===== src/rtl/hyperbus_if.sv =====
// -----------------------------------------------------------------------------
// hyperbus_if
// Bundles the request-side handshake (hbus_*) and the external HyperBus pins
// (hb_*) served by hyperbus_ctrl.
//   slave  : the controller view (takes requests, drives the HyperBus pins)
//   master : the requester/device view (issues requests, models the device)
// Request side : hbus_adr_i, hbus_dat_i, hbus_rrq, hbus_wrq -> controller
//                hbus_dat_o, hbus_ready, hbus_valid, hbus_busy <- controller
// Device side  : hb_ck_o, hb_cs_n_o, hb_rst_n_o, hb_rwds_o, hb_rwds_oe,
//                hb_dq_o, hb_dq_oe <- controller; hb_rwds_i, hb_dq_i -> controller
// -----------------------------------------------------------------------------
interface hyperbus_if #(
    parameter int HBUS_ADDR_WIDTH = 32,
    parameter int HBUS_DATA_WIDTH = 16
) ();
    logic [HBUS_ADDR_WIDTH-1:0] hbus_adr_i;
    logic [HBUS_DATA_WIDTH-1:0] hbus_dat_i;
    logic [HBUS_DATA_WIDTH-1:0] hbus_dat_o;
    logic                       hbus_rrq;
    logic                       hbus_wrq;
    logic                       hbus_ready;
    logic                       hbus_valid;
    logic                       hbus_busy;
    logic                       hb_ck_o;
    logic                       hb_cs_n_o;
    logic                       hb_rst_n_o;
    logic                       hb_rwds_i;
    logic                       hb_rwds_o;
    logic                       hb_rwds_oe;
    logic [7:0]                 hb_dq_i;
    logic [7:0]                 hb_dq_o;
    logic                       hb_dq_oe;

    modport slave (
        input  hbus_adr_i, hbus_dat_i, hbus_rrq, hbus_wrq, hb_rwds_i, hb_dq_i,
        output hbus_dat_o, hbus_ready, hbus_valid, hbus_busy,
               hb_ck_o, hb_cs_n_o, hb_rst_n_o, hb_rwds_o, hb_rwds_oe, hb_dq_o, hb_dq_oe
    );

    modport master (
        output hbus_adr_i, hbus_dat_i, hbus_rrq, hbus_wrq, hb_rwds_i, hb_dq_i,
        input  hbus_dat_o, hbus_ready, hbus_valid, hbus_busy,
               hb_ck_o, hb_cs_n_o, hb_rst_n_o, hb_rwds_o, hb_rwds_oe, hb_dq_o, hb_dq_oe
    );
endinterface


===== src/rtl/hyperbus_ctrl.sv =====
// -----------------------------------------------------------------------------
// hyperbus_ctrl
// Single-word HyperBus (HyperRAM) controller. Accepts one read or write request
// from the request FIFO side, issues the 48-bit command/address phase, waits the
// initial latency (doubled when the device holds RWDS high in the first CA
// cycle), moves one 16-bit word and reports completion with a one-cycle
// hbus_ready (write) or hbus_valid (read) pulse in the first recovery cycle.
//
// Ports:
//   hbus_clk  : controller clock, one DQ byte per cycle
//   hbus_rst  : asynchronous active-high reset
//   bus       : hyperbus_if.slave -- request handshake and HyperBus pins
//
// Optional feature: define HBUS_READ_TIMEOUT_EN to abort a read that has not
// delivered its second byte within READ_TIMEOUT RDATA cycles; the read then
// completes with data 16'hFFFF. Without the macro RDATA waits indefinitely.
//
// All outputs come straight from registers.
// -----------------------------------------------------------------------------
module hyperbus_ctrl #(
    parameter int HBUS_ADDR_WIDTH = 32,
    parameter int HBUS_DATA_WIDTH = 16,
    parameter int LATENCY         = 6,
    parameter int CS_HIGH_MIN     = 2,
    parameter int READ_TIMEOUT    = 64
) (
    input  logic      hbus_clk,
    input  logic      hbus_rst,
    hyperbus_if.slave bus
);

    typedef enum logic [2:0] {
        S_IDLE, S_CA, S_LAT, S_WDATA, S_RDATA, S_RECOVER
    } state_t;

    localparam logic [15:0] LAT_LAST_1X = 16'(2 * LATENCY - 1);
    localparam logic [15:0] LAT_LAST_2X = 16'(4 * LATENCY - 1);
    localparam logic [15:0] REC_LAST    = 16'(CS_HIGH_MIN - 1);
`ifdef HBUS_READ_TIMEOUT_EN
    localparam logic [15:0] TO_LAST     = 16'(READ_TIMEOUT - 1);
`endif

    // Command/address word: R/W#, address space (memory), burst type (linear),
    // upper word address, reserved zeros, lower 3 address bits.
    function automatic logic [47:0] ca_word(input logic rd, input logic [31:0] adr);
        return {rd, 1'b0, 1'b1, adr[31:3], 13'd0, adr[2:0]};
    endfunction

    state_t                     r_state;
    logic [15:0]                r_cnt;
    logic [47:0]                r_ca;
    logic                       r_wr;
    logic [HBUS_DATA_WIDTH-1:0] r_wdat;
    logic [HBUS_DATA_WIDTH-1:0] r_rdat;
    logic                       r_lat_dbl;
    logic [7:0]                 r_rbyte;
    logic                       r_got_first;
    logic                       r_rwds_prev;
    logic                       r_ck;
    logic                       r_cs_n;
    logic                       r_rst_n;
    logic [7:0]                 r_dq_o;
    logic                       r_dq_oe;
    logic                       r_rwds_o;
    logic                       r_rwds_oe;
    logic                       r_ready;
    logic                       r_valid;
    logic                       r_busy;

    logic [HBUS_ADDR_WIDTH-1:0] w_adr;
    logic [47:0]                w_ca;
    logic                       w_rwds_edge;

    assign w_adr       = bus.hbus_adr_i;
    // Write wins when both request strobes are high, so R/W# is simply ~wrq.
    assign w_ca        = ca_word(~bus.hbus_wrq, 32'(w_adr));
    // The device marks each read byte with an RWDS transition.
    assign w_rwds_edge = bus.hb_rwds_i ^ r_rwds_prev;

    always_ff @(posedge hbus_clk or posedge hbus_rst) begin
        if (hbus_rst) begin
            r_state     <= S_IDLE;
            r_cnt       <= '0;
            r_ca        <= '0;
            r_wr        <= 1'b0;
            r_wdat      <= '0;
            r_rdat      <= '0;
            r_lat_dbl   <= 1'b0;
            r_rbyte     <= '0;
            r_got_first <= 1'b0;
            r_rwds_prev <= 1'b0;
            r_ck        <= 1'b0;
            r_cs_n      <= 1'b1;
            r_rst_n     <= 1'b0;
            r_dq_o      <= '0;
            r_dq_oe     <= 1'b0;
            r_rwds_o    <= 1'b0;
            r_rwds_oe   <= 1'b0;
            r_ready     <= 1'b0;
            r_valid     <= 1'b0;
            r_busy      <= 1'b0;
        end else begin
            r_rst_n     <= 1'b1;
            r_ready     <= 1'b0;
            r_valid     <= 1'b0;
            r_rwds_prev <= bus.hb_rwds_i;

            // CK runs for as long as CS# is low; the RECOVER entry below
            // overrides this with CK low.
            if (r_state != S_IDLE && r_state != S_RECOVER) begin
                r_ck <= ~r_ck;
            end

            case (r_state)
                S_IDLE: begin
                    if (bus.hbus_wrq || bus.hbus_rrq) begin
                        r_wr    <= bus.hbus_wrq;
                        r_wdat  <= bus.hbus_dat_i;
                        r_dq_o  <= w_ca[47:40];
                        r_ca    <= {w_ca[39:0], 8'h00};
                        r_dq_oe <= 1'b1;
                        r_cs_n  <= 1'b0;
                        r_busy  <= 1'b1;
                        r_cnt   <= '0;
                        r_state <= S_CA;
                    end
                end

                S_CA: begin
                    if (r_cnt == 16'd0) begin
                        r_lat_dbl <= bus.hb_rwds_i;
                    end
                    if (r_cnt == 16'd5) begin
                        r_dq_oe <= 1'b0;
                        r_dq_o  <= '0;
                        r_cnt   <= '0;
                        r_state <= S_LAT;
                    end else begin
                        r_dq_o  <= r_ca[47:40];
                        r_ca    <= {r_ca[39:0], 8'h00};
                        r_cnt   <= r_cnt + 16'd1;
                    end
                end

                S_LAT: begin
                    if (r_cnt == (r_lat_dbl ? LAT_LAST_2X : LAT_LAST_1X)) begin
                        r_cnt <= '0;
                        if (r_wr) begin
                            r_dq_oe   <= 1'b1;
                            r_dq_o    <= r_wdat[15:8];
                            r_rwds_oe <= 1'b1;
                            r_rwds_o  <= 1'b0;
                            r_state   <= S_WDATA;
                        end else begin
                            r_got_first <= 1'b0;
                            r_state     <= S_RDATA;
                        end
                    end else begin
                        r_cnt <= r_cnt + 16'd1;
                    end
                end

                S_WDATA: begin
                    if (r_cnt == 16'd0) begin
                        r_dq_o <= r_wdat[7:0];
                        r_cnt  <= 16'd1;
                    end else begin
                        r_ready   <= 1'b1;
                        r_cs_n    <= 1'b1;
                        r_ck      <= 1'b0;
                        r_dq_oe   <= 1'b0;
                        r_dq_o    <= '0;
                        r_rwds_oe <= 1'b0;
                        r_cnt     <= '0;
                        r_state   <= S_RECOVER;
                    end
                end

                S_RDATA: begin
                    if (w_rwds_edge && r_got_first) begin
                        r_rdat  <= {r_rbyte, bus.hb_dq_i};
                        r_valid <= 1'b1;
                        r_cs_n  <= 1'b1;
                        r_ck    <= 1'b0;
                        r_cnt   <= '0;
                        r_state <= S_RECOVER;
                    end else begin
                        if (w_rwds_edge) begin
                            r_rbyte     <= bus.hb_dq_i;
                            r_got_first <= 1'b1;
                        end
`ifdef HBUS_READ_TIMEOUT_EN
                        if (r_cnt == TO_LAST) begin
                            r_rdat  <= 16'hFFFF;
                            r_valid <= 1'b1;
                            r_cs_n  <= 1'b1;
                            r_ck    <= 1'b0;
                            r_cnt   <= '0;
                            r_state <= S_RECOVER;
                        end else begin
                            r_cnt <= r_cnt + 16'd1;
                        end
`endif
                    end
                end

                S_RECOVER: begin
                    if (r_cnt == REC_LAST) begin
                        r_busy  <= 1'b0;
                        r_cnt   <= '0;
                        r_state <= S_IDLE;
                    end else begin
                        r_cnt <= r_cnt + 16'd1;
                    end
                end

                default: begin
                    r_state <= S_IDLE;
                end
            endcase
        end
    end

    assign bus.hbus_dat_o = r_rdat;
    assign bus.hbus_ready = r_ready;
    assign bus.hbus_valid = r_valid;
    assign bus.hbus_busy  = r_busy;
    assign bus.hb_ck_o    = r_ck;
    assign bus.hb_cs_n_o  = r_cs_n;
    assign bus.hb_rst_n_o = r_rst_n;
    assign bus.hb_rwds_o  = r_rwds_o;
    assign bus.hb_rwds_oe = r_rwds_oe;
    assign bus.hb_dq_o    = r_dq_o;
    assign bus.hb_dq_oe   = r_dq_oe;

endmodule


===== src/flat_wrapper.sv =====
// flat-port wrapper written by rule: the top's interface ports become plain ports
module hyperbus_ctrl_flat 
#(
    parameter int HBUS_ADDR_WIDTH = 32,
    parameter int HBUS_DATA_WIDTH = 16,
    parameter int LATENCY         = 6,
    parameter int CS_HIGH_MIN     = 2,
    parameter int READ_TIMEOUT    = 64
)
  (hbus_clk, hbus_rst, bus_hbus_adr_i, bus_hbus_dat_i, bus_hbus_rrq, bus_hbus_wrq, bus_hb_rwds_i, bus_hb_dq_i, bus_hbus_dat_o, bus_hbus_ready, bus_hbus_valid, bus_hbus_busy, bus_hb_ck_o, bus_hb_cs_n_o, bus_hb_rst_n_o, bus_hb_rwds_o, bus_hb_rwds_oe, bus_hb_dq_o, bus_hb_dq_oe);
  hyperbus_if #(.HBUS_ADDR_WIDTH(HBUS_ADDR_WIDTH), .HBUS_DATA_WIDTH(HBUS_DATA_WIDTH)) bus_i ();
  input  logic hbus_clk;
  input  logic hbus_rst;
  input wire logic [$bits(bus_i.hbus_adr_i)-1:0] bus_hbus_adr_i;
  input wire logic [$bits(bus_i.hbus_dat_i)-1:0] bus_hbus_dat_i;
  input wire logic [$bits(bus_i.hbus_rrq)-1:0] bus_hbus_rrq;
  input wire logic [$bits(bus_i.hbus_wrq)-1:0] bus_hbus_wrq;
  input wire logic [$bits(bus_i.hb_rwds_i)-1:0] bus_hb_rwds_i;
  input wire logic [$bits(bus_i.hb_dq_i)-1:0] bus_hb_dq_i;
  output wire logic [$bits(bus_i.hbus_dat_o)-1:0] bus_hbus_dat_o;
  output wire logic [$bits(bus_i.hbus_ready)-1:0] bus_hbus_ready;
  output wire logic [$bits(bus_i.hbus_valid)-1:0] bus_hbus_valid;
  output wire logic [$bits(bus_i.hbus_busy)-1:0] bus_hbus_busy;
  output wire logic [$bits(bus_i.hb_ck_o)-1:0] bus_hb_ck_o;
  output wire logic [$bits(bus_i.hb_cs_n_o)-1:0] bus_hb_cs_n_o;
  output wire logic [$bits(bus_i.hb_rst_n_o)-1:0] bus_hb_rst_n_o;
  output wire logic [$bits(bus_i.hb_rwds_o)-1:0] bus_hb_rwds_o;
  output wire logic [$bits(bus_i.hb_rwds_oe)-1:0] bus_hb_rwds_oe;
  output wire logic [$bits(bus_i.hb_dq_o)-1:0] bus_hb_dq_o;
  output wire logic [$bits(bus_i.hb_dq_oe)-1:0] bus_hb_dq_oe;
  assign bus_i.hbus_adr_i = bus_hbus_adr_i;
  assign bus_i.hbus_dat_i = bus_hbus_dat_i;
  assign bus_i.hbus_rrq = bus_hbus_rrq;
  assign bus_i.hbus_wrq = bus_hbus_wrq;
  assign bus_i.hb_rwds_i = bus_hb_rwds_i;
  assign bus_i.hb_dq_i = bus_hb_dq_i;
  assign bus_hbus_dat_o = bus_i.hbus_dat_o;
  assign bus_hbus_ready = bus_i.hbus_ready;
  assign bus_hbus_valid = bus_i.hbus_valid;
  assign bus_hbus_busy = bus_i.hbus_busy;
  assign bus_hb_ck_o = bus_i.hb_ck_o;
  assign bus_hb_cs_n_o = bus_i.hb_cs_n_o;
  assign bus_hb_rst_n_o = bus_i.hb_rst_n_o;
  assign bus_hb_rwds_o = bus_i.hb_rwds_o;
  assign bus_hb_rwds_oe = bus_i.hb_rwds_oe;
  assign bus_hb_dq_o = bus_i.hb_dq_o;
  assign bus_hb_dq_oe = bus_i.hb_dq_oe;
  hyperbus_ctrl #(.HBUS_ADDR_WIDTH(HBUS_ADDR_WIDTH), .HBUS_DATA_WIDTH(HBUS_DATA_WIDTH), .LATENCY(LATENCY), .CS_HIGH_MIN(CS_HIGH_MIN), .READ_TIMEOUT(READ_TIMEOUT)) u_core (.hbus_clk(hbus_clk), .hbus_rst(hbus_rst), .bus(bus_i));
endmodule

===== config.mk =====
export PLATFORM = asap7
export DESIGN_NAME = hyperbus_ctrl_flat
export DESIGN_NICKNAME = d
export VERILOG_FILES = /design/src/rtl/hyperbus_if.sv /design/src/rtl/hyperbus_ctrl.sv /design/src/flat_wrapper.sv
export SDC_FILE = /design/constraint.sdc
export NUM_CORES = 1
export LEC_CHECK = 0
export ABC_AREA = 0
export BUFFER_PORTS_ARGS = -buffer_cell BUFx3_ASAP7_75t_R
export CAP_MARGIN = 5
export CORE_UTILIZATION = 40
export CORNER = WC
export CTS_CLUSTER_SIZE = 16
export DETAILED_ROUTE_END_ITERATION = 8
export GPL_TIMING_DRIVEN = 1
export PLACE_DENSITY = 0.69
export SLEW_MARGIN = 20
export SYNTH_ARGS = -nofsm -noshare
export SYNTH_HDL_FRONTEND = slang
export SYNTH_SLANG_ARGS = --single-unit
export TNS_END_PERCENT = 100

===== constraint.sdc =====
# times in ps, capacitances in fF
create_clock -name hbus_clk -period 1840 [get_ports hbus_clk]
set_input_delay 460 -clock hbus_clk [delete_from_list [all_inputs] [get_ports hbus_clk]]
set_output_delay 460 -clock hbus_clk [all_outputs]
set_load 5 [all_outputs]

Yosys cells after proc, flatten, opt, wreduce, memory -nomap -nowiden
Cells that the tools add are included.
{"block": "totals", "register_bits": 127, "input_bits": 61, "elab_cells": 121}
{"block": "op_classes", "addsub": 1, "n_eq_ne": 20, "n_mux": 51, "n_bitwise": 4, "reduce_logical": 26}
{"operator": "48-bit two-way mux", "count": 2}
{"operator": "16-bit case mux with 6 select lines", "count": 1}
{"operator": "48-bit case mux with 2 select lines", "count": 1}
{"operator": "16-bit two-way mux", "count": 5}
{"operator": "8-bit two-way mux", "count": 5}
{"operator": "8-bit case mux with 4 select lines", "count": 1}
{"operator": "1-bit two-way mux", "count": 21}
{"operator": "3-bit two-way mux", "count": 7}
{"operator": "3-bit case mux with 6 select lines", "count": 1}
{"operator": "16-bit by 1-bit adder with 16-bit output, second input constant", "count": 1}
{"operator": "16-bit by 1-bit equality test with 1-bit output, second input constant", "count": 1}
{"operator": "16-bit equality test", "count": 1}
{"operator": "16-bit by 3-bit equality test with 1-bit output, second input constant", "count": 1}
{"operator": "16-bit logical NOT", "count": 1}
{"operator": "2-bit by 1-bit != test with 1-bit output, second input constant", "count": 7}
{"operator": "3-bit AND reduction", "count": 4}
{"operator": "4-bit AND reduction", "count": 3}
{"operator": "6-bit AND reduction", "count": 2}
{"operator": "2-bit != test, second input constant", "count": 4}
{"operator": "1-bit case mux with 2 select lines", "count": 4}
{"operator": "2-bit nonzero test", "count": 4}
{"operator": "3-bit by 2-bit equality test with 1-bit output, second input constant", "count": 2}
{"operator": "3-bit equality test, second input constant", "count": 2}
{"operator": "2-bit AND reduction", "count": 3}
{"operator": "14 further kinds", "count": 18}

Depth between registers and ports, before layout
Gate-level depths: netlist of the first run.
{"block": "logic_depth", "ltp_word": 5, "mapped_depth": 8, "mapped_depth_nobuf": 6}

Least setup slack after synthesis of the first run
No wires, ideal clock.
{"block": "synth_path", "kind": "in2reg", "from": "input port bus_hb_rwds_i", "to": "register u_core.r_cnt[14]", "setup_time_ps": 33.3, "arrival_time_ps": 782.1, "required_ps": 1806.7, "setup_slack_ps": 1024.6, "cell_stages": 7, "path_buffers": 1, "cell_sequence": "XNOR2x2 -> NAND2x1 -> AO221x1 -> BUFx2 -> OR5x1 -> XOR2x2 -> AND2x4"}
{"block": "synth_between", "elab_chain_len": 4}
{"item": "from (decl)", "line_no": "flat_wrapper.sv:18", "source": "input wire logic [$bits(bus_i.hb_rwds_i)-1:0] bus_hb_rwds_i;"}
{"item": "1-bit bitwise XOR", "line_no": "hyperbus_ctrl.sv:78", "source": "assign w_rwds_edge = bus.hb_rwds_i ^ r_rwds_prev;"}
{"item": "1-bit logical AND", "line_no": "hyperbus_ctrl.sv:180", "source": "if (w_rwds_edge && r_got_first) begin"}
{"item": "2-bit by 1-bit != test with 1-bit output (no source line)"}
{"item": "3-bit AND reduction (no source line)"}
{"item": "to (signal assigned)", "line_no": "hyperbus_ctrl.sv:141", "source": "r_cnt <= r_cnt + 16'd1;"}
{"item": "to (signal assigned)", "line_no": "hyperbus_ctrl.sv:159", "source": "r_cnt <= r_cnt + 16'd1;"}
{"item": "to (signal assigned)", "line_no": "hyperbus_ctrl.sv:213", "source": "r_cnt <= r_cnt + 16'd1;"}
{"item": "to (decl)", "line_no": "hyperbus_ctrl.sv:50", "source": "logic [15:0] r_cnt;"}
Every way passes these cells.
A chain may end at the register's enable or synchronous reset.

Worst setup path after layout of the first run
{"block": "layout_path", "from": "register u_core.r_state[2]", "to": "register u_core.r_cnt[15]"}
{"block": "layout_between", "elab_chain_len": 3}
{"item": "from (decl)", "line_no": "hyperbus_ctrl.sv:49", "source": "state_t r_state;"}
{"item": "from (signal assigned)", "line_no": "hyperbus_ctrl.sv:82", "source": "r_state <= S_IDLE;"}
{"item": "from (signal assigned)", "line_no": "hyperbus_ctrl.sv:125", "source": "r_state <= S_CA;"}
{"item": "from (signal assigned)", "line_no": "hyperbus_ctrl.sv:137", "source": "r_state <= S_LAT;"}
{"item": "3-bit by 1-bit equality test with 1-bit output (tied with other cells)", "line_no": "hyperbus_ctrl.sv:114", "source": "case (r_state)"}
{"item": "6-bit nonzero test (no source line) / 2-bit by 1-bit != test with 1-bit output (equally long branches)"}
{"item": "3-bit AND reduction (no source line)"}
Parallel ways exist; a longest one is shown, timed or not.

==> metrics, run 1 <==
status=finished, final reports clean; Post-synth ARST share=100%; Core Util, Final=48.8%; Worst EP required=1911 ps; post-CTS setup buffers=0; die height=16.2 um; Slew headroom=around a quarter; clock sinks=109; starting density of the core=between 40% and 50%; area delta synth->final=19.9%; clock slew at reported path FFs=47 ps; largest net degree at the start of global routing=68; CP Class=reg2reg; synthesized instance count=530; DRC viols=0; Synth cell types=43; synth top area cells=DFFASRHQNx1, NAND2x1, OA21x2; share of layout cells above drive strength 1=between 30% and 40%; Clock Skew=7.96 ps; nets@finish=774; Yosys warning count=1; Total Wirelength=1510 um; Worst EP arrival=slightly below 900 ps; post-route clock period utilization=44.5%; cell accounting for the most synthesized area=DFFASRHQNx1; #FFs+latches synth=approximately 110; crit-path max cell delay=194 ps; vias per cell=6.66; CP Launch Type=register; per-cell routed wire length=approximately 1.8 um; Critical Path Sink Type=register; Num CTS Buffers=9; post_cts resized=0; CTS root buf=BUFx4; Die Wd=about 16 um; DP Wirelength=1100 um; GR Util M3=13.7%; critical path cell sequence=INVx1 -> OR3x1 -> BUFx2 -> AO21x1 -> OA211x2 -> NAND2x1 -> AND3x2; Fmax achieved=1.22 GHz; row count=52; Final setup viols=0; number of DRC markers in iteration 0=133; peak supply drop=approximately 0.75 mV; core footprint=between 150 and 200 sq um; crit path time final=818 ps; Slew @ Worst Pin=240 ps; top-area cell type share of the netlist area=51.1%; PwrDens=2730 mW/mm^2; io pins=94; vias in the first global route=4892; CTS tree=done; M4 Track Usage GR=2.60%; ys flop type=DFFASRHQNx1; M2 Usage GRT=16.6%; Via Count=5466; GRT Residual Overflow=0; Post-CTS Hold Buffers=0; ANT nets after route=0; Antenna diodes=0; RSZ-0062 raised after global routing=false; CP Max Fanout=22; Clock Path Buffers=2; Hold Path Class=reg2reg; port bufs=~90; H-tree levels=3; slowest CP cell=DFFASRHQNx1; most used routing layer=M2; synthesized area=between 80 and 90 sq um; first-pass GRT wire length=roughly 2400 um; leakage=916 nW; total negative slack=0 ps; GRT Total Usage=7.07%; latest clock arrival within the worst-skew pair=99 ps; setup slack, reg-to-reg=1022 ps; Slew Viols, Final=0; sequential fraction of the synthesis area=51.1%; Avg Cell Area, Syn=0.153 sq um; Die ar.=263 sq um; max-cap check violation count=0; Final Hold Viols=0; first drt pass iteration count=4; routability congestion estimate=0.535
sequential cells by signal, summed over array words and instances, names as in the netlist, 3 cells and up:
| name | cells |
|---|---|
| u_core.r_ca | 30 |
| u_core.bus.hbus_dat_o | 16 |
| u_core.r_cnt | 16 |
| u_core.r_wdat | 16 |
| u_core.bus.hb_dq_o | 8 |
| u_core.r_rbyte | 8 |
| u_core.r_state | 3 |
area by class of cell:
class / instances / area [sq um]
clock buffer: 11 / 1.17
timing repair buffer: 100 / 9.35
multi-input combinational: 322 / 34.0
tap: 104 / 3.03
sequential: 109 / 41.3
tie: 111 / 4.86
inverter: 60 / 2.68
clock inverter: 4 / 0.612
fill: 979 / 102
path summary, 6_finish.rpt:
path                                         from           endpoint  depth (start not counted)
worst max-delay path            u_core.r_state[2]   u_core.r_cnt[15]                          7
worst min-delay path              u_core.r_ca[17]    u_core.r_ca[17]                          1
worst max register to register  u_core.r_state[2]   u_core.r_cnt[15]                          7
worst min register to register    u_core.r_ca[17]    u_core.r_ca[17]                          1
max in group asynchronous                hbus_rst  u_core.r_wdat[12]                          3
min in group asynchronous                hbus_rst    u_core.r_cnt[7]                          2
cell usage after synthesis (9+ instances only):
cell         instances
BUFx2               33
AND3x1              17
OAI21x1              9
OR3x1               28
INVx1               59
AOI21x1             35
OA21x2              53
OA211x2             32
DFFASRHQNx1        109
AO21x1              15
NAND2x1             66
layer usage:
layer	up-vias	wire [um]	part of all wire, %
M7	-	0	0
M6	0	0	0
M5	2	46	3.0
M4	57	151	10
M3	310	742	49
M2	3022	573	38
M1	2075	-	-
critical path: cells and delay by family (launching register included):
family | cells | cell delay, ps
DFF | 1 | 194
AOI/OAI and AO/OA | 2 | 200
buffers and inverters | 2 | 169
and+or+nand+nor | 3 | 223
power by group:
part           total (mW)  internal, mW  switching, mW
logic               0.138        0.0638         0.0731
clock network      0.0276       0.00990         0.0177
registers           0.100        0.0823         0.0175
total               0.265         0.156          0.108
through the flow:
| stage | hold slack, ps | area [sq um] | total power [mW] | worst slack, ps | cells |
|---|---|---|---|---|---|
| 4_1_cts | 80.0 | 96.0 | 0.265 | 939 | 817 |
| 3_5_place_dp | 80.9 | 94.2 | 0.238 | 945 | 802 |
| 2_1_floorplan | 77.6 | 85.7 | 0.218 | 716 | 639 |
| 5_1_grt | 82.8 | 97.0 | 0.276 | 985 | 821 |
| 3_3_place_gp | 80.1 | 94.2 | 0.236 | 966 | 802 |
| 6_report | 79.8 | 97.0 | 0.265 | 1022 | 821 |
cell families (layout without fill, tap and decap cells):
group | after synthesis | in the layout | synth area share (%)
AO/OA/AOI/OAI | 167 | 167 | 23.6
AND/OR/NAND/NOR | 149 | 149 | 17.2
flip-flops | 109 | 109 | 51.1
buffers and inverters | 97 | 175 | 6.81
XOR/XNOR | 6 | 6 | 1.19
other | 2 | 111 | 0.108
layout by cell type (no fill, tap or decap), types with 8 or more instances in the layout:
cell type / netlist / final
OA21x2: 53 / 53
AND2x2: 8 / 8
OAI21x1: 9 / 9
TIEHIx1: 1 / 110
OR3x1: 28 / 28
INVx1: 59 / 58
BUFx4: 0 / 9
AOI21x1: 35 / 35
AO22x1: 8 / 8
AND3x1: 17 / 17
DFFASRHQNx1: 109 / 109
OA211x2: 32 / 32
NAND2x1: 66 / 66
BUFx3: 2 / 93
AO21x1: 15 / 15
(Power assumes the default switching activity.)
==> inputs of run 2 (changes only) <==
--- a/config.mk
+++ b/config.mk
@@ -13,7 +13,7 @@
 export CTS_CLUSTER_SIZE = 16
 export DETAILED_ROUTE_END_ITERATION = 8
 export GPL_TIMING_DRIVEN = 1
-export PLACE_DENSITY = 0.69
+export PLACE_DENSITY = 0.71
 export SLEW_MARGIN = 20
 export SYNTH_ARGS = -nofsm -noshare
 export SYNTH_HDL_FRONTEND = slang
==> constraint.sdc (replaced) <==
# times in ps, capacitances in fF
create_clock -name hbus_clk -period 750 [get_ports hbus_clk]
set_input_delay 187.5 -clock hbus_clk [delete_from_list [all_inputs] [get_ports hbus_clk]]
set_output_delay 187.5 -clock hbus_clk [all_outputs]
set_load 5 [all_outputs]
==> metrics, run 2 (synthesized netlist as in run 1, its figures left out) <==
status=finished, final reports clean; RSZ-0062 raised after global routing=false; max FFs per register=30; Slew @ Worst Pin=217 ps; area delta synth->final=19.2%; per-cell routed wire length=1.90 um; core footprint=199 sq um; port bufs=92; WHS=79.9 ps; fin cells=822; post-route clock period utilization=89.6%; Total Wirelength=1560 um; Slew headroom=32.1%; Final setup viols=0; net switching power=0.270 mW; total negative slack=0 ps; H-tree levels=3; vias in the first global route=5144; Comb pwr share=52.6%; Die Wd=16.2 um; Clk pwr share=a little over a tenth; peak supply drop=1.72 mV; commonest non-fill, non-tap cell in the layout=TIEHIx1; number of DRC markers in iteration 0=roughly 170; CP Launch Type=register; Fmax achieved=about 1.5 GHz; routability congestion estimate=~0.55; internal power=0.382 mW; first drt pass iteration count=4; share of layout cells above drive strength 1=33.0%; total design power=0.653 mW; Inst Count DP=805; Critical Path Sink Type=register; post_cts resized=0; Reg power frac=36.9%; DRC viols=0; io pins=between 90 and 100; latest clock arrival within the worst-skew pair=98 ps; clock sinks=109; Final Hold Viols=0; Hold Path Class=reg2reg; CP Class=reg2reg; Slew Viols, Final=0; Post-CTS Hold Buffers=0; CTS root buf=BUFx4; GRT Total Usage=under 10%; row count=52; GRT Residual Overflow=0; nets@finish=775; largest net degree at the start of global routing=57; setup slack, reg-to-reg=78 ps; Antenna diodes=0; clock slew at reported path FFs=48 ps; Die ar.=between 200 and 300 sq um; first-pass GRT wire length=2520 um; post-CTS setup buffers=0; Clock Skew=around 7.5 ps; CP Max Fanout=17; DP Wirelength=between 1000 and 1500 um; Worst EP arrival=742 ps; Largest Register=u_core.r_ca; Fillers=1002; Core Util, Final=48.5%; vias per cell=6.82; Worst EP required=~820 ps; Via Count=around 5600; Clock Path Buffers=2; ANT nets after route=0; Num CTS Buffers=9; starting density of the core=roughly two fifths; crit path time final=672 ps; die height=16.2 um; CTS tree=done; most frequent cells in the layout=TIEHIx1, DFFASRHQNx1, BUFx3; max-cap check violation count=0; leakage=about 910 nW; PwrDens=6770 mW/mm^2; Sw Share=around 41%
-- run 2: routing by layer --
layer	vias up	GRT usage (%)	routed length, um
M7	-	0	0
M6	0	0	0
M5	0	1.77	45
M4	51	2.64	164
M3	341	14.5	775
M2	3138	16.8	578
M1	2077	-	-
-- run 2: metrics by stage --
stage	cell area, sq um	setup slack (ps)
final	96.4	78.3
after floorplan	85.7	207
after global placement	94.5	113
after global routing	96.4	56.6
after detailed placement	94.5	94.6
after CTS	96.1	87.1
-- run 2: final timing paths --
path	from	to	cells past startpoint
min	u_core.r_ca[18]	u_core.r_ca[18]	1
min in group asynchronous	hbus_rst	u_core.bus.hb_rst_n_o	2
max in group asynchronous	hbus_rst	u_core.r_ca[30]	3
max	u_core.r_state[1]	u_core.r_cnt[15]	6
min reg2reg	u_core.r_ca[18]	u_core.r_ca[18]	1
max reg2reg	u_core.r_state[1]	u_core.r_cnt[15]	6
-- run 2: power by group through the flow --
stage | sequential [mW] | combinational [mW] | clock (mW)
floorplan | 0.233 | 0.300 | 0
global placement | 0.244 | 0.335 | 0
detailed placement | 0.245 | 0.340 | 0
CTS | 0.240 | 0.341 | 0.0702
global route | 0.244 | 0.359 | 0.0743
finish | 0.241 | 0.343 | 0.0688
-- run 2: critical path, stage by stage (launching register included) --
cell and delay, ps:
DFFASRHQNx1 147, INVx2 76, OR3x1 62, AO21x1 79, OA211x2 120, NAND2x1 86
AND3x2 68
-- run 2: layout make-up --
type                       count  area (sq um)  share of cell area, %
clock buffer                  11          1.17                   1.21
clock inverter                 4         0.408                  0.423
inverter                      60          2.68                   2.78
multi-input combinational    322          34.0                   35.3
sequential                   109          41.3                   42.9
tap                          104          3.03                   3.15
tie                          111          4.86                   5.04
timing repair buffer         101          8.95                   9.29
==> inputs of run 3 (changes only) <==
--- a/config.mk
+++ b/config.mk
@@ -13,7 +13,7 @@
 export CTS_CLUSTER_SIZE = 16
 export DETAILED_ROUTE_END_ITERATION = 8
 export GPL_TIMING_DRIVEN = 1
-export PLACE_DENSITY = 0.71
+export PLACE_DENSITY = 0.69
 export SLEW_MARGIN = 20
 export SYNTH_ARGS = -nofsm -noshare
 export SYNTH_HDL_FRONTEND = slang
==> constraint.sdc (replaced) <==
# times in ps, capacitances in fF
create_clock -name hbus_clk -period 780 [get_ports hbus_clk]
set_input_delay 195 -clock hbus_clk [delete_from_list [all_inputs] [get_ports hbus_clk]]
set_output_delay 195 -clock hbus_clk [all_outputs]
set_load 5 [all_outputs]
==> metrics, run 3 (synthesized netlist as in run 1, its figures left out) <==
latest clock arrival within the worst-skew pair=102 ps; die height=16.2 um; post-route clock period utilization=79.7%; clock sinks=109; Fillers=between 900 and 1000; peak supply drop=1.54 mV; Clock Path Buffers=2; Final setup viols=0; Sw Share=41.5%; setup slack, reg-to-reg=about 160 ps; status=finished, final reports clean; per-cell routed wire length=roughly 1.9 um; GRT Residual Overflow=0; commonest non-fill, non-tap cell in the layout=TIEHIx1; post-CTS setup buffers=0; CTS root buf=BUFx4; GRT Total Usage=7.39%; register area=41.3 sq um; max-cap check violation count=0; GR Util M3=between 10% and 20%; ANT nets after route=0; first-pass GRT wire length=around 2600 um; RSZ-0062 raised after global routing=false; Hold Path Class=reg2reg; port bufs=92; Worst Hold Path EP=u_core.r_ca[18]; R2R cell count=6; Worst EP arrival=between 600 and 700 ps; vias per cell=roughly 6.7; Worst EP required=846 ps; H-tree levels=3; WHS Path Cells=1; core footprint=~200 sq um; number of DRC markers in iteration 0=184; Reg-to-Reg End=u_core.r_ca[24]; crit path time final=621 ps; M2 Usage GRT=between 15 and 20%; placed inst area=94.5 sq um; total negative slack=0 ps; Largest Register=u_core.r_ca; net switching power=0.264 mW; Clock Skew=about 8.9 ps; CP Class=reg2reg; clock slew at reported path FFs=roughly 52 ps; Final Cell Area=between 90 and 100 sq um; area delta synth->final=20.8%; Die ar.=263 sq um; DP Wirelength=between 1000 and 1500 um; Comb pwr share=roughly 52%; Slew Viols, Final=0; max FFs per register=30; routability congestion estimate=0.547; vias in the first global route=between 5000 and 6000; Clk pwr share=11.6%; Slew @ Worst Pin=231 ps; io pins=94; WHS=around 79 ps; PwrDens=6510 mW/mm^2; CTS tree=done; row count=52; Antenna diodes=0; Total Wirelength=1570 um; Num CTS Buffers=9; DRC viols=0; share of layout cells above drive strength 1=33.4%; Post-CTS Hold Buffers=0; first drt pass iteration count=4; Critical Path Sink Type=register; Hold Path Origin=u_core.r_ca[18]; Fmax achieved=1.61 GHz; most used routing layer=M2; starting density of the core=around 41%; Slew headroom=27.8%; Die Wd=16.2 um; multi-input combinational cell area=34.0 sq um; post_cts resized=0; Via Count=5568; M4 Track Usage GR=2.48%; nets@finish=~800; CP Launch Type=register; Final Hold Viols=0; Reg power frac=approximately 36%; internal power=0.371 mW; most frequent cells in the layout=TIEHIx1, DFFASRHQNx1, BUFx3; r2r startpoint=u_core.r_cnt[0]; leakage=about 930 nW; largest net degree at the start of global routing=71; CP Max Fanout=22
==> run 3: worst max-delay path by stage <==
stage | cells after the start | slack [ps] | from | endpoint
after floorplan | 7 | 230 | bus_hb_rwds_i | u_core.r_cnt[14]
after global placement | 7 | 187 | bus_hb_rwds_i | u_core.r_cnt[14]
after detailed placement | 6 | 173 | u_core.r_cnt[0] | u_core.r_cnt[15]
after CTS | 6 | 164 | u_core.r_cnt[0] | u_core.r_cnt[15]
after global routing | 6 | 134 | u_core.r_cnt[0] | u_core.r_ca[24]
final | 6 | 159 | u_core.r_cnt[0] | u_core.r_ca[24]
==> run 3: power groups by stage <==
| stage | Clock [mW] | Sequential, mW | Combinational, mW |
|---|---|---|---|
| global placement | 0 | 0.233 | 0.324 |
| finish | 0.0737 | 0.229 | 0.333 |
| CTS | 0.0747 | 0.230 | 0.330 |
| detailed placement | 0 | 0.234 | 0.329 |
| floorplan | 0 | 0.225 | 0.288 |
| global route | 0.0786 | 0.233 | 0.350 |
==> run 3: layer usage <==
layer	part of all wire [%]	vias to the layer above	wire length [um]
M2	39	3114	613
M7	0	-	0
M1	-	2084	-
M4	9.6	59	150
M6	0	0	0
M3	48	311	747
M5	3.6	0	56
==> run 3: worst max-delay path, cell delays in order, from the launching register on <==
cell and delay, ps:
DFFASRHQNx1 131, INVx1 67, AND5x1 73, AO21x1 86, NAND2x1 101, OA211x2 102
AOI21x1 20
==> run 3: cell type report <==
type                    count  area share, %
clock buffers              10           1.15
clock inverters             6          0.925
inverters                  60           2.75
multi-input cells         322           34.8
flip-flops and latches    109           42.3
well taps                 104           3.10
tie cells                 111           4.97
repair buffers            104           10.0
==> run 3: metrics by stage <==
stage	setup WS, ps	utilization, %	power [mW]	std cells
final	159	49.2	0.636	826
after global routing	134	49.2	0.661	826
after CTS	164	48.6	0.634	821
after detailed placement	173	47.6	0.563	805
after global placement	187	47.6	0.557	805
after floorplan	230	-	0.513	639
